[config.mk]
export PLATFORM = asap7
export DESIGN_NAME = mem_arbiter
export DESIGN_NICKNAME = d
export VERILOG_FILES = /design/src/rtl/mem_arbiter.sv
export SDC_FILE = /design/constraint.sdc
export NUM_CORES = 1
export LEC_CHECK = 0
export ABC_AREA = 1
export BUFFER_PORTS_ARGS = -buffer_cell BUFx2_ASAP7_75t_R
export CORE_MARGIN = 1.2
export CORE_UTILIZATION = 45
export CORNER = BC
export CTS_CLUSTER_SIZE = 30
export DETAILED_ROUTE_END_ITERATION = 6
export PLACE_DENSITY = 0.73
export SYNTH_ARGS = -nofsm -noshare
export SYNTH_HDL_FRONTEND = slang
export SYNTH_SLANG_ARGS = --single-unit
[constraint.sdc]
# times in ps, capacitances in fF
create_clock -name clk -period 230 [get_ports clk]
set_input_delay 11.5 -clock clk [delete_from_list [all_inputs] [get_ports clk]]
set_output_delay 11.5 -clock clk [all_outputs]
set_load 1 [all_outputs]
[src/rtl/mem_arbiter.sv]
// Purpose: single-port 16-bit memory shared by instruction fetch and data ports; data has priority,
//          a starvation counter forces a fetch grant after STARVE_MAX data grants past a waiting fetch.
// Latency: grant edge -> mem_en for MEM_LAT cycles -> one-cycle ack; next grant may issue in the ack cycle.
// Backpressure: requesters hold req until ack; stall = pending request not yet acked (combinational).
// Ports: clk/rst (async active-high); if_req/if_addr -> if_rdata/if_ack; d_req/d_we/d_addr/d_wdata
//        -> d_rdata/d_ack; stall; mem_en/mem_we/mem_addr/mem_wdata -> memory, mem_rdata <- memory.
module mem_arbiter #(
   parameter int ADDR_W     = 16,
   parameter int DATA_W     = 16,
   parameter int MEM_LAT    = 2,
   parameter int STARVE_MAX = 4
) (
   input  logic              clk,
   input  logic              rst,
   input  logic              if_req,
   input  logic [ADDR_W-1:0] if_addr,
   output logic [DATA_W-1:0] if_rdata,
   output logic              if_ack,
   input  logic              d_req,
   input  logic              d_we,
   input  logic [ADDR_W-1:0] d_addr,
   input  logic [DATA_W-1:0] d_wdata,
   output logic [DATA_W-1:0] d_rdata,
   output logic              d_ack,
   output logic              stall,
   output logic              mem_en,
   output logic              mem_we,
   output logic [ADDR_W-1:0] mem_addr,
   output logic [DATA_W-1:0] mem_wdata,
   input  logic [DATA_W-1:0] mem_rdata
);

   localparam int CNT_W = $clog2(MEM_LAT + 1);
   localparam int STV_W = $clog2(STARVE_MAX + 1);
   localparam logic [CNT_W-1:0] LAST_CNT = CNT_W'(MEM_LAT);
   localparam logic [CNT_W-1:0] CNT_ONE  = CNT_W'(1);
   localparam logic [STV_W-1:0] STV_MAX  = STV_W'(STARVE_MAX);
   localparam logic [STV_W-1:0] STV_ONE  = STV_W'(1);

   typedef enum logic {IDLE, BUSY} state_t;

   state_t            state_q, state_d;
   logic              gnt_q, gnt_d;            // 0 = fetch owns memory, 1 = data
   logic [CNT_W-1:0]  cnt_q, cnt_d;
   logic [STV_W-1:0]  starve_q, starve_d;
   logic              mem_en_q, mem_en_d;
   logic              mem_we_q, mem_we_d;
   logic [ADDR_W-1:0] mem_addr_q, mem_addr_d;
   logic [DATA_W-1:0] mem_wdata_q, mem_wdata_d;
   logic              if_ack_q, if_ack_d;
   logic              d_ack_q, d_ack_d;
   logic [DATA_W-1:0] if_rdata_q, if_rdata_d;
   logic [DATA_W-1:0] d_rdata_q, d_rdata_d;

   logic if_elig;
   logic d_elig;

   // A request still held high during its own ack cycle is already served.
   assign if_elig = if_req & ~if_ack_q;
   assign d_elig  = d_req  & ~d_ack_q;

   always_comb begin
      state_d     = state_q;
      gnt_d       = gnt_q;
      cnt_d       = cnt_q;
      starve_d    = starve_q;
      mem_en_d    = mem_en_q;
      mem_we_d    = mem_we_q;
      mem_addr_d  = mem_addr_q;
      mem_wdata_d = mem_wdata_q;
      if_ack_d    = 1'b0;
      d_ack_d     = 1'b0;
      if_rdata_d  = if_rdata_q;
      d_rdata_d   = d_rdata_q;

      case (state_q)
         IDLE: begin
            if (d_elig && (!if_elig || (starve_q != STV_MAX))) begin
               gnt_d       = 1'b1;
               mem_en_d    = 1'b1;
               mem_we_d    = d_we;
               mem_addr_d  = d_addr;
               mem_wdata_d = d_wdata;
               cnt_d       = CNT_ONE;
               state_d     = BUSY;
               // Data only wins over a waiting fetch below STV_MAX, so this never overflows.
               if (if_elig) starve_d = starve_q + STV_ONE;
            end else if (if_elig) begin
               gnt_d       = 1'b0;
               mem_en_d    = 1'b1;
               mem_we_d    = 1'b0;
               mem_addr_d  = if_addr;
               mem_wdata_d = '0;
               cnt_d       = CNT_ONE;
               starve_d    = '0;
               state_d     = BUSY;
            end
         end
         BUSY: begin
            if (cnt_q == LAST_CNT) begin
               if (gnt_q) begin
                  d_rdata_d = mem_rdata;
                  d_ack_d   = 1'b1;
               end else begin
                  if_rdata_d = mem_rdata;
                  if_ack_d   = 1'b1;
               end
               mem_en_d = 1'b0;
               mem_we_d = 1'b0;
               cnt_d    = '0;
               state_d  = IDLE;
            end else begin
               cnt_d = cnt_q + CNT_ONE;
            end
         end
         default: state_d = IDLE;
      endcase
   end

   always_ff @(posedge clk or posedge rst) begin
      if (rst) begin
         state_q     <= IDLE;
         gnt_q       <= 1'b0;
         cnt_q       <= '0;
         starve_q    <= '0;
         mem_en_q    <= 1'b0;
         mem_we_q    <= 1'b0;
         mem_addr_q  <= '0;
         mem_wdata_q <= '0;
         if_ack_q    <= 1'b0;
         d_ack_q     <= 1'b0;
         if_rdata_q  <= '0;
         d_rdata_q   <= '0;
      end else begin
         state_q     <= state_d;
         gnt_q       <= gnt_d;
         cnt_q       <= cnt_d;
         starve_q    <= starve_d;
         mem_en_q    <= mem_en_d;
         mem_we_q    <= mem_we_d;
         mem_addr_q  <= mem_addr_d;
         mem_wdata_q <= mem_wdata_d;
         if_ack_q    <= if_ack_d;
         d_ack_q     <= d_ack_d;
         if_rdata_q  <= if_rdata_d;
         d_rdata_q   <= d_rdata_d;
      end
   end

   assign stall     = (if_req & ~if_ack_q) | (d_req & ~d_ack_q);
   assign mem_en    = mem_en_q;
   assign mem_we    = mem_we_q;
   assign mem_addr  = mem_addr_q;
   assign mem_wdata = mem_wdata_q;
   assign if_ack    = if_ack_q;
   assign d_ack     = d_ack_q;
   assign if_rdata  = if_rdata_q;
   assign d_rdata   = d_rdata_q;

endmodule

==> results.json, run 1 <==
{
  "drt-m2-wl_um": 479,
  "finalMaxSlewViolations": 0,
  "crit_type": "flip-flop to flip-flop",
  "num_rows": 39,
  "clock-root-buffer": "BUFx4",
  "ys_ff_latch": 75,
  "synth_top_area_cell": "DFFASRHQNx1",
  "dieArea_um2": 177,
  "whs_ps": 1.94,
  "status": "completed",
  "drt.antenna.violating_nets": 0,
  "top_layer": "M5",
  "crit_required_ps": 264,
  "io_buffers": 137,
  "cts_sinks": 75,
  "synthArstFlopShare_pct": 100,
  "cp.arrival_ps": 243,
  "grt_first_pass_wirelength_um": 2090,
  "seq_area_frac_synth_pct": 53.0,
  "synth.distinct_cells": 20,
  "hold_violations": 0,
  "startpoint_type": "flip-flop",
  "postRouteWirelength_um": 1280,
  "place_congestion": 0.531,
  "wl_m4_um": 134,
  "wl_m3_um": 611,
  "vias": 4603,
  "setup_viol": 0,
  "rsz0062_at_grt": "no",
  "initial_utilization_pct": 46.9,
  "layout.nets": 821,
  "dpl.hpwl_um": 871,
  "grt_max_degree": 34,
  "hp-class": "primary input to flip-flop",
  "cap_viol_max_count": 0,
  "grt_usage_pct": 8.89,
  "max_freq_mhz": 4780,
  "syn_inst": 382,
  "core_um2": 114,
  "critPathCaptureType": "flip-flop",
  "irDropWorstVdd_uv": 13400,
  "routedWlPerCell_um": 1.54,
  "numCtsBuffers": 9,
  "r2r_cells": 9,
  "ys_warn_count": 1,
  "p_per_area_nw_per_um2": 32900,
  "clock_skew_ps": 2.55,
  "fin_total_pwr_mw": 2.69,
  "fin_ws_ps": 20.7,
  "grt-ovfl-total": 0,
  "diodes": 0,
  "post-route-util_pct": 71.5,
  "cts_setup_buffers": 0,
  "htree_levels": 3,
  "synth.area.top_cells": "DFFASRHQNx1 (53%), NAND2x1 (12%), OAI21x1 (11%)",
  "grt_pass1_vias": 4495,
  "cts.path.max_buffers": 2,
  "yosys.cell_count.top_type": "INVx1",
  "cts_tree": "done",
  "leakagePower_nw": 38.6,
  "die_h_um": 13.3,
  "drc": 0,
  "period_share_pct": 91.0,
  "hold_path_depth": 4,
  "tns_ps": 0,
  "clkLatencyLatePin_ps": 46,
  "dr.pass1.iters": 3,
  "io_pins": 138,
  "syn_avg_cell_area_um2": 0.140,
  "drtIter0Drc": 69,
  "synth_commonest_cells": "INVx1 (94), DFFASRHQNx1 (75), NAND2x1 (71), OAI21x1 (51), OA21x2 (32)",
  "die_w_um": 13.3,
  "synth_flop_cell": "DFFASRHQNx1",
  "ctsResizeCount": 0,
  "clk_pin_slew_ps": 17,
  "syn_area_um2": 53.6,
  "worst_slew_pin_slew_ps": 117,
  "path_max_fanout": 12,
  "viasPerCell": 5.51,
  "min_period_ps": 209,
  "synth_top_area_share_pct": 53.0,
  "drive_gt1_share_pct": 47.4,
  "area_delta_synth_final_pct": 52.4,
  "slew_headroom_pct": 63.5,
  "pre_cts_ws_ps": 48.2
}
-- cell families (layout without fill, tap and decap cells) --
logic type	after synthesis	after routing	synth area share, %
AOI/OAI and AO/OA	88	88	18.1
xor gates and xnor gates	3	3	0.897
buffers and inverters	109	410	10.2
DFF	75	75	53.0
other	1	75	0.0815
and+or+nand+nor	106	106	17.7
-- stage by stage --
step                cells  instance area, um2
floorplan             456                56.9
finish                835                81.7
detailed placement    667                68.9
global placement      667                68.9
global route          835                81.7
CTS                   820                80.6
-- worst max-delay path: stages, from the launching register on --
cell and delay [ps]:
DFFASRHQNx1 53, INVx1 15, NOR2x1 11, NAND2x1 8, OAI21x1 24, BUFx3 32, NOR2x1 11, BUFx2 16
OAI21x1 8, BUFx2 14
-- routing by layer --
layer	up-vias	track usage, %
M5	0	3.35
M7	-	0
M4	68	2.99
M3	306	17.3
M6	0	0
M2	2432	20.1
M1	1797	-
-- cell usage in the layout (no fill, tap or decap) --
cell | synthesis | layout
AND2x2 | 4 | 4
AND3x1 | 3 | 3
AND3x4 | 1 | 1
AO21x1 | 3 | 3
AO22x1 | 1 | 1
AOI21x1 | 1 | 1
BUFx12 | 0 | 1
BUFx2 | 5 | 291
BUFx3 | 7 | 7
BUFx4 | 0 | 9
BUFx6f | 2 | 3
BUFx8 | 0 | 1
DFFASRHQNx1 | 75 | 75
INVx1 | 94 | 93
INVx2 | 0 | 1
INVx3 | 1 | 3
INVx5 | 0 | 1
NAND2x1 | 71 | 71
NAND2x2 | 2 | 2
NOR2x1 | 25 | 25
OA21x2 | 32 | 32
OAI21x1 | 51 | 51
TIEHIx1 | 1 | 75
XNOR2x2 | 2 | 2
XOR2x2 | 1 | 1
-- power by group --
group	internal, mW	total (mW)	leakage (nW)	switching (mW)
registers	0.841	0.991	8.74	0.149
logic	0.699	1.37	28.6	0.669
clock network	0.161	0.334	1.33	0.173
-- sequential cells by signal, indices dropped and copies added, names as in the netlist, 2 cells and up --
signal and cells:
starve_q 3, mem_wdata 16, if_rdata 16, cnt_q 2
d_rdata 16, mem_addr 16
-- area by class of cell --
| cell class | instances | area (um2) |
|---|---|---|
| fillers | 614 | 32.6 |
| flip-flops and latches | 75 | 28.4 |
| repair buffers | 299 | 22.1 |
| multi-input cells | 197 | 19.7 |
| inverters | 95 | 4.20 |
| tie cells | 75 | 3.28 |
| well taps | 78 | 2.27 |
| clock buffers | 13 | 1.47 |
| clock inverters | 3 | 0.248 |
-- path summary, 6_finish.rpt --
kind,slack [ps],start,endpoint
max in group asynchronous,150,rst,mem_wdata[6]
min reg2reg,40,mem_en,mem_en
min in group asynchronous,2,rst,mem_wdata[9]
min,2,d_we,mem_we
max reg2reg,21,starve_q[0],mem_addr[3]
max,21,starve_q[0],mem_addr[3]
-- what timing repair did --
item,CTS,global route
setup endpoints to repair,0,0
endpoints found under the hold margin,95,17
hold buffers,137,15
Note: power is estimated with default switching activity, not from simulation.
==> inputs of run 2 (changes only) <==
--- a/config.mk
+++ b/config.mk
@@ -7,7 +7,6 @@
 export LEC_CHECK = 0
 export ABC_AREA = 1
 export BUFFER_PORTS_ARGS = -buffer_cell BUFx2_ASAP7_75t_R
-export CORE_MARGIN = 1.2
 export CORE_UTILIZATION = 45
 export CORNER = BC
 export CTS_CLUSTER_SIZE = 30
==> run 2 against run 1 <==
Clock skew down 0.23 ps. First-iteration DRC count up 39%. Count of clock-buffer cells in the layout up 2. Global-route usage up 0.30 points.
==> results.json, run 2 (synthesis results as in run 1) <==
{
  "clk_pin_slew_ps": 17,
  "grt_first_pass_wirelength_um": 2010,
  "htree_levels": 3,
  "numCtsBuffers": 9,
  "viasPerCell": 5.45,
  "period_share_pct": 87.6,
  "postRouteWirelength_um": 1240,
  "finalMaxSlewViolations": 0,
  "io_pins": 138,
  "cts_hold_buf": 137,
  "hold_path_depth": 4,
  "worstSetupStartpoint": "if_ack",
  "area_delta_synth_final_pct": 52.0,
  "layout.nets": 814,
  "clkLatencyLatePin_ps": 45,
  "max_freq_mhz": 4960,
  "drtIter0Drc": 96,
  "clock_skew_ps": 2.32,
  "tns_ps": 0,
  "routedWlPerCell_um": 1.50,
  "diodes": 0,
  "cts_setup_buffers": 0,
  "vias": 4515,
  "multiInputGateArea_um2": 19.7,
  "core_um2": 117,
  "seq_area_um2": 28.4,
  "die_w_um": 12.9,
  "fin_total_pwr_mw": 2.72,
  "dr.pass1.iters": 4,
  "dpl.hpwl_um": 829,
  "layout_commonest_cell": "BUFx2",
  "die_h_um": 12.9,
  "rsz0062_at_grt": "no",
  "cap_viol_max_count": 0,
  "dieArea_um2": 167,
  "slew_headroom_pct": 67.6,
  "path_max_fanout": 30,
  "r2r_end": "mem_addr[2]",
  "r2r_slack_ps": 29,
  "setup_viol": 0,
  "r2r_cells": 6,
  "cts.path.max_buffers": 2,
  "critPathCaptureType": "flip-flop",
  "cp.arrival_ps": 234,
  "leakagePower_nw": 38.5,
  "placed_cell_area_um2": 68.9,
  "drt.antenna.violating_nets": 0,
  "clock-root-buffer": "BUFx4",
  "io_buffers": 137,
  "ctsResizeCount": 0,
  "num_rows": 40,
  "reg2reg_from": "if_ack",
  "whs_ps": 3.11,
  "hp-class": "primary input to flip-flop",
  "grt_pass1_vias": 4469,
  "status": "completed",
  "min_period_ps": 201,
  "final_cell_area_um2": 81.5,
  "crit_type": "flip-flop to flip-flop",
  "drive_gt1_share_pct": 46.9,
  "grt_usage_pct": 9.19,
  "cts_sinks": 75,
  "startpoint_type": "flip-flop",
  "worst_slew_pin_slew_ps": 104,
  "place_congestion": 0.539,
  "grt_max_degree": 34,
  "grt-ovfl-total": 0,
  "nFillCells": 602,
  "irDropWorstVdd_uv": 16100,
  "crit_end": "mem_addr[2]",
  "drc": 0,
  "p_per_area_nw_per_um2": 33400,
  "crit_required_ps": 263,
  "hold_violations": 0,
  "cts_tree": "done",
  "initial_utilization_pct": 45.8,
  "layout.cells.most_common_list": "BUFx2 (286), INVx1 (93), DFFASRHQNx1 (75), TIEHIx1 (75), NAND2x1 (71)"
}
-- run 2: cell count changes in the layout (fill, tap and decap cells not counted) --
| cell | change |
|---|---|
| INVx5 | -1 |
| BUFx12 | +2 |
| INVx3 | -2 |
| BUFx6f | +1 |
| BUFx3 | -3 |
| BUFx2 | -5 |
-- run 2: cell type report --
| cell class | instances | share of cell area (%) |
|---|---|---|
| well taps | 80 | 2.86 |
| inverters | 95 | 5.15 |
| tie cells | 75 | 4.02 |
| repair buffers | 292 | 26.5 |
| clock buffers | 15 | 2.38 |
| flip-flops and latches | 75 | 34.9 |
| multi-input cells | 197 | 24.2 |
-- run 2: how the worst min path moves through the flow --
stage / to / startpoint
6_report: if_rdata[0] / mem_rdata[0]
5_1_grt: if_rdata[3] / mem_rdata[3]
4_1_cts: mem_addr[11] / if_addr[11]
3_5_place_dp: mem_wdata[11] / d_wdata[11]
3_3_place_gp: mem_wdata[13] / d_wdata[13]
2_1_floorplan: mem_wdata[0] / d_wdata[0]
-- run 2: routing by layer --
layer | track usage, % | vias to the layer above | wire length (um)
M7 | 0 | - | 0
M6 | 0 | 0 | 0
M5 | 3.11 | 0 | 47
M4 | 3.82 | 60 | 151
M3 | 18.1 | 300 | 595
M2 | 20.4 | 2373 | 450
M1 | - | 1782 | -
-- run 2: power by group --
group	switching (mW)	internal [mW]
sequential	0.150	0.842
clock	0.159	0.211
combinational	0.665	0.694
-- run 2: per-stage QoR --
stage          cells  utilization (%)  setup slack [ps]
6_report         829             69.6              28.5
5_1_grt          829             69.6              22.1
4_1_cts          819             68.9              32.4
3_5_place_dp     667             58.8              47.7
3_3_place_gp     667             58.8              48.9
2_1_floorplan    456                -              42.7
-- run 2: critical path, stage by stage, from the launching register on --
cell and delay, ps:
DFFASRHQNx1 50, NAND2x2 21, AO21x1 38, BUFx6f 33, NAND2x1 14, OAI21x1 7, BUFx2 14
==> inputs of run 3 (changes only) <==
--- a/config.mk
+++ b/config.mk
@@ -7,11 +7,13 @@
 export LEC_CHECK = 0
 export ABC_AREA = 1
 export BUFFER_PORTS_ARGS = -buffer_cell BUFx2_ASAP7_75t_R
+export CORE_MARGIN = 1
 export CORE_UTILIZATION = 45
 export CORNER = BC
 export CTS_CLUSTER_SIZE = 30
 export DETAILED_ROUTE_END_ITERATION = 6
 export PLACE_DENSITY = 0.73
+export SETUP_SLACK_MARGIN = 40.0
 export SYNTH_ARGS = -nofsm -noshare
 export SYNTH_HDL_FRONTEND = slang
 export SYNTH_SLANG_ARGS = --single-unit
==> run 3 against run 2 <==
First-iteration DRC count up 3.1%. Maximum frequency grew 9.4%. Non-clock buffer count increased by 2. Routed wire length rose by 0.64%. Worst setup slack better by 17 ps. Clock power barely moved. Die area is the same. Critical path depth grew 1. Power shrank 2.4%. Sequential power about the same.
==> results.json, run 3 (synthesis results as in run 1) <==
{
  "status": "completed",
  "die_w_um": 12.9,
  "period_share_pct": 80.1,
  "core_um2": 117,
  "hold_violations": 0,
  "viasPerCell": 5.40,
  "crit_chain": "INVx1 > NOR2x1 > NAND2x1 > OAI21x1 > BUFx4f > NOR2x1 > OAI21x1",
  "multiInputGateArea_um2": 19.7,
  "path_max_fanout": 12,
  "cap_viol_max_count": 0,
  "crit_required_ps": 262,
  "cts_tree": "done",
  "numCtsBuffers": 9,
  "drive_gt1_share_pct": 47.3,
  "io_buffers": 137,
  "worst_slew_pin_slew_ps": 101,
  "clk_pin_slew_ps": 17,
  "startpoint_type": "flip-flop",
  "busiest_layer": "M2",
  "num_rows": 40,
  "grt_pass1_vias": 4481,
  "layout_commonest_cell": "BUFx2",
  "drt.antenna.violating_nets": 0,
  "cts_setup_buffers": 0,
  "grt_first_pass_wirelength_um": 2010,
  "die_h_um": 12.9,
  "postRouteWirelength_um": 1250,
  "vias": 4485,
  "fin_total_pwr_mw": 2.66,
  "finalMaxSlewViolations": 0,
  "drc": 0,
  "diodes": 0,
  "critPathCaptureType": "flip-flop",
  "layout.nets": 816,
  "hp-class": "primary input to flip-flop",
  "dpl.hpwl_um": 829,
  "seq_area_um2": 28.4,
  "power_switching_mw": 0.959,
  "slew_headroom_pct": 68.4,
  "max_stage_delay_ps": 53,
  "dieArea_um2": 167,
  "intPower_mw": 1.70,
  "p_seq_share_pct": 37.4,
  "grt_usage_pct": 9.20,
  "swShare_pct": 36.1,
  "clock-root-buffer": "BUFx4",
  "grt_max_degree": 34,
  "p_per_area_nw_per_um2": 32500,
  "cts_sinks": 75,
  "place_congestion": 0.539,
  "cp.arrival_ps": 216,
  "htree_levels": 3,
  "setup_viol": 0,
  "tns_ps": 0,
  "io_pins": 138,
  "routedWlPerCell_um": 1.51,
  "leakagePower_nw": 38.7,
  "min_period_ps": 184,
  "grt-ovfl-total": 0,
  "cpMaxStageDelayCell": "DFFASRHQNx1",
  "cts.path.max_buffers": 2,
  "post-route-util_pct": 69.7,
  "clkLatencyLatePin_ps": 45,
  "initial_utilization_pct": 45.8,
  "grt_util_m2_pct": 20.1,
  "clock_skew_ps": 2.28,
  "layout.cells.most_common_list": "BUFx2 (288), INVx1 (92), DFFASRHQNx1 (75), TIEHIx1 (75), NAND2x1 (71)",
  "nFillCells": 594,
  "dr.pass1.iters": 4,
  "crit_type": "flip-flop to flip-flop",
  "use_m3_pct": 18.4,
  "comb_power_share_pct": 48.6,
  "grtUsagem4_pct": 3.90,
  "area_delta_synth_final_pct": 52.4,
  "max_freq_mhz": 5430,
  "irDropWorstVdd_uv": 15200,
  "clkPwrFrac_pct": 14.0,
  "rsz0062_at_grt": "yes",
  "drtIter0Drc": 99
}
[run 3: final timing paths]
check,startpoint,slack [ps],cells past startpoint,to
worst max-delay path,starve_q[0],46,7,mem_addr[0]
worst min-delay path,d_addr[10],1,5,mem_addr[10]
worst max register to register,starve_q[0],46,7,mem_addr[0]
worst min register to register,mem_en,39,1,mem_en
max in group asynchronous,rst,157,5,d_rdata[15]
min in group asynchronous,rst,9,4,mem_wdata[12]
[run 3: area by class of cell]
cell class | count | share of cell area, %
timing repair buffer | 294 | 26.7
inverter | 95 | 5.16
sequential | 75 | 34.8
multi-input combinational | 197 | 24.1
clock buffer | 15 | 2.37
tap | 80 | 2.85
tie | 75 | 4.01
[run 3: power groups by stage]
stage	registers [mW]	clock network, mW	logic (mW)
after floorplan	0.989	0	0.895
after global placement	1.00	0	1.22
after detailed placement	1.00	0	1.23
after CTS	0.991	0.376	1.29
after global routing	1.01	0.389	1.36
final	0.993	0.371	1.29
[run 3: worst max-delay path: cells and delay by family (launching register included)]
kind	cells	cell delay, ps
DFF	1	53
and+or+nand+nor	3	31
AOI/OAI and AO/OA	2	37
buffers and inverters	2	44
[run 3: repair_timing]
item                                   in CTS  in global routing
gates resized for setup                     0                  3
setup endpoints to repair                   0                 30
hold buffers                              137                 12
endpoints found under the hold margin      93                  7
[run 3: per-layer routing]
layer	vias to the layer above	routed length, um
M7	-	0
M4	61	156
M5	0	48
M2	2336	445
M3	302	601
M1	1786	-
M6	0	0
[run 3: through the flow]
step                cells  hold WS [ps]  setup WS [ps]  instance area [um2]
global route          831        -0.146           39.3                 81.7
finish                831          1.42           45.8                 81.7
floorplan             456          12.2           42.7                 56.9
global placement      667          24.6           48.9                 68.9
detailed placement    667          24.8           47.7                 68.9
CTS                   819         -20.1           45.2                 80.8
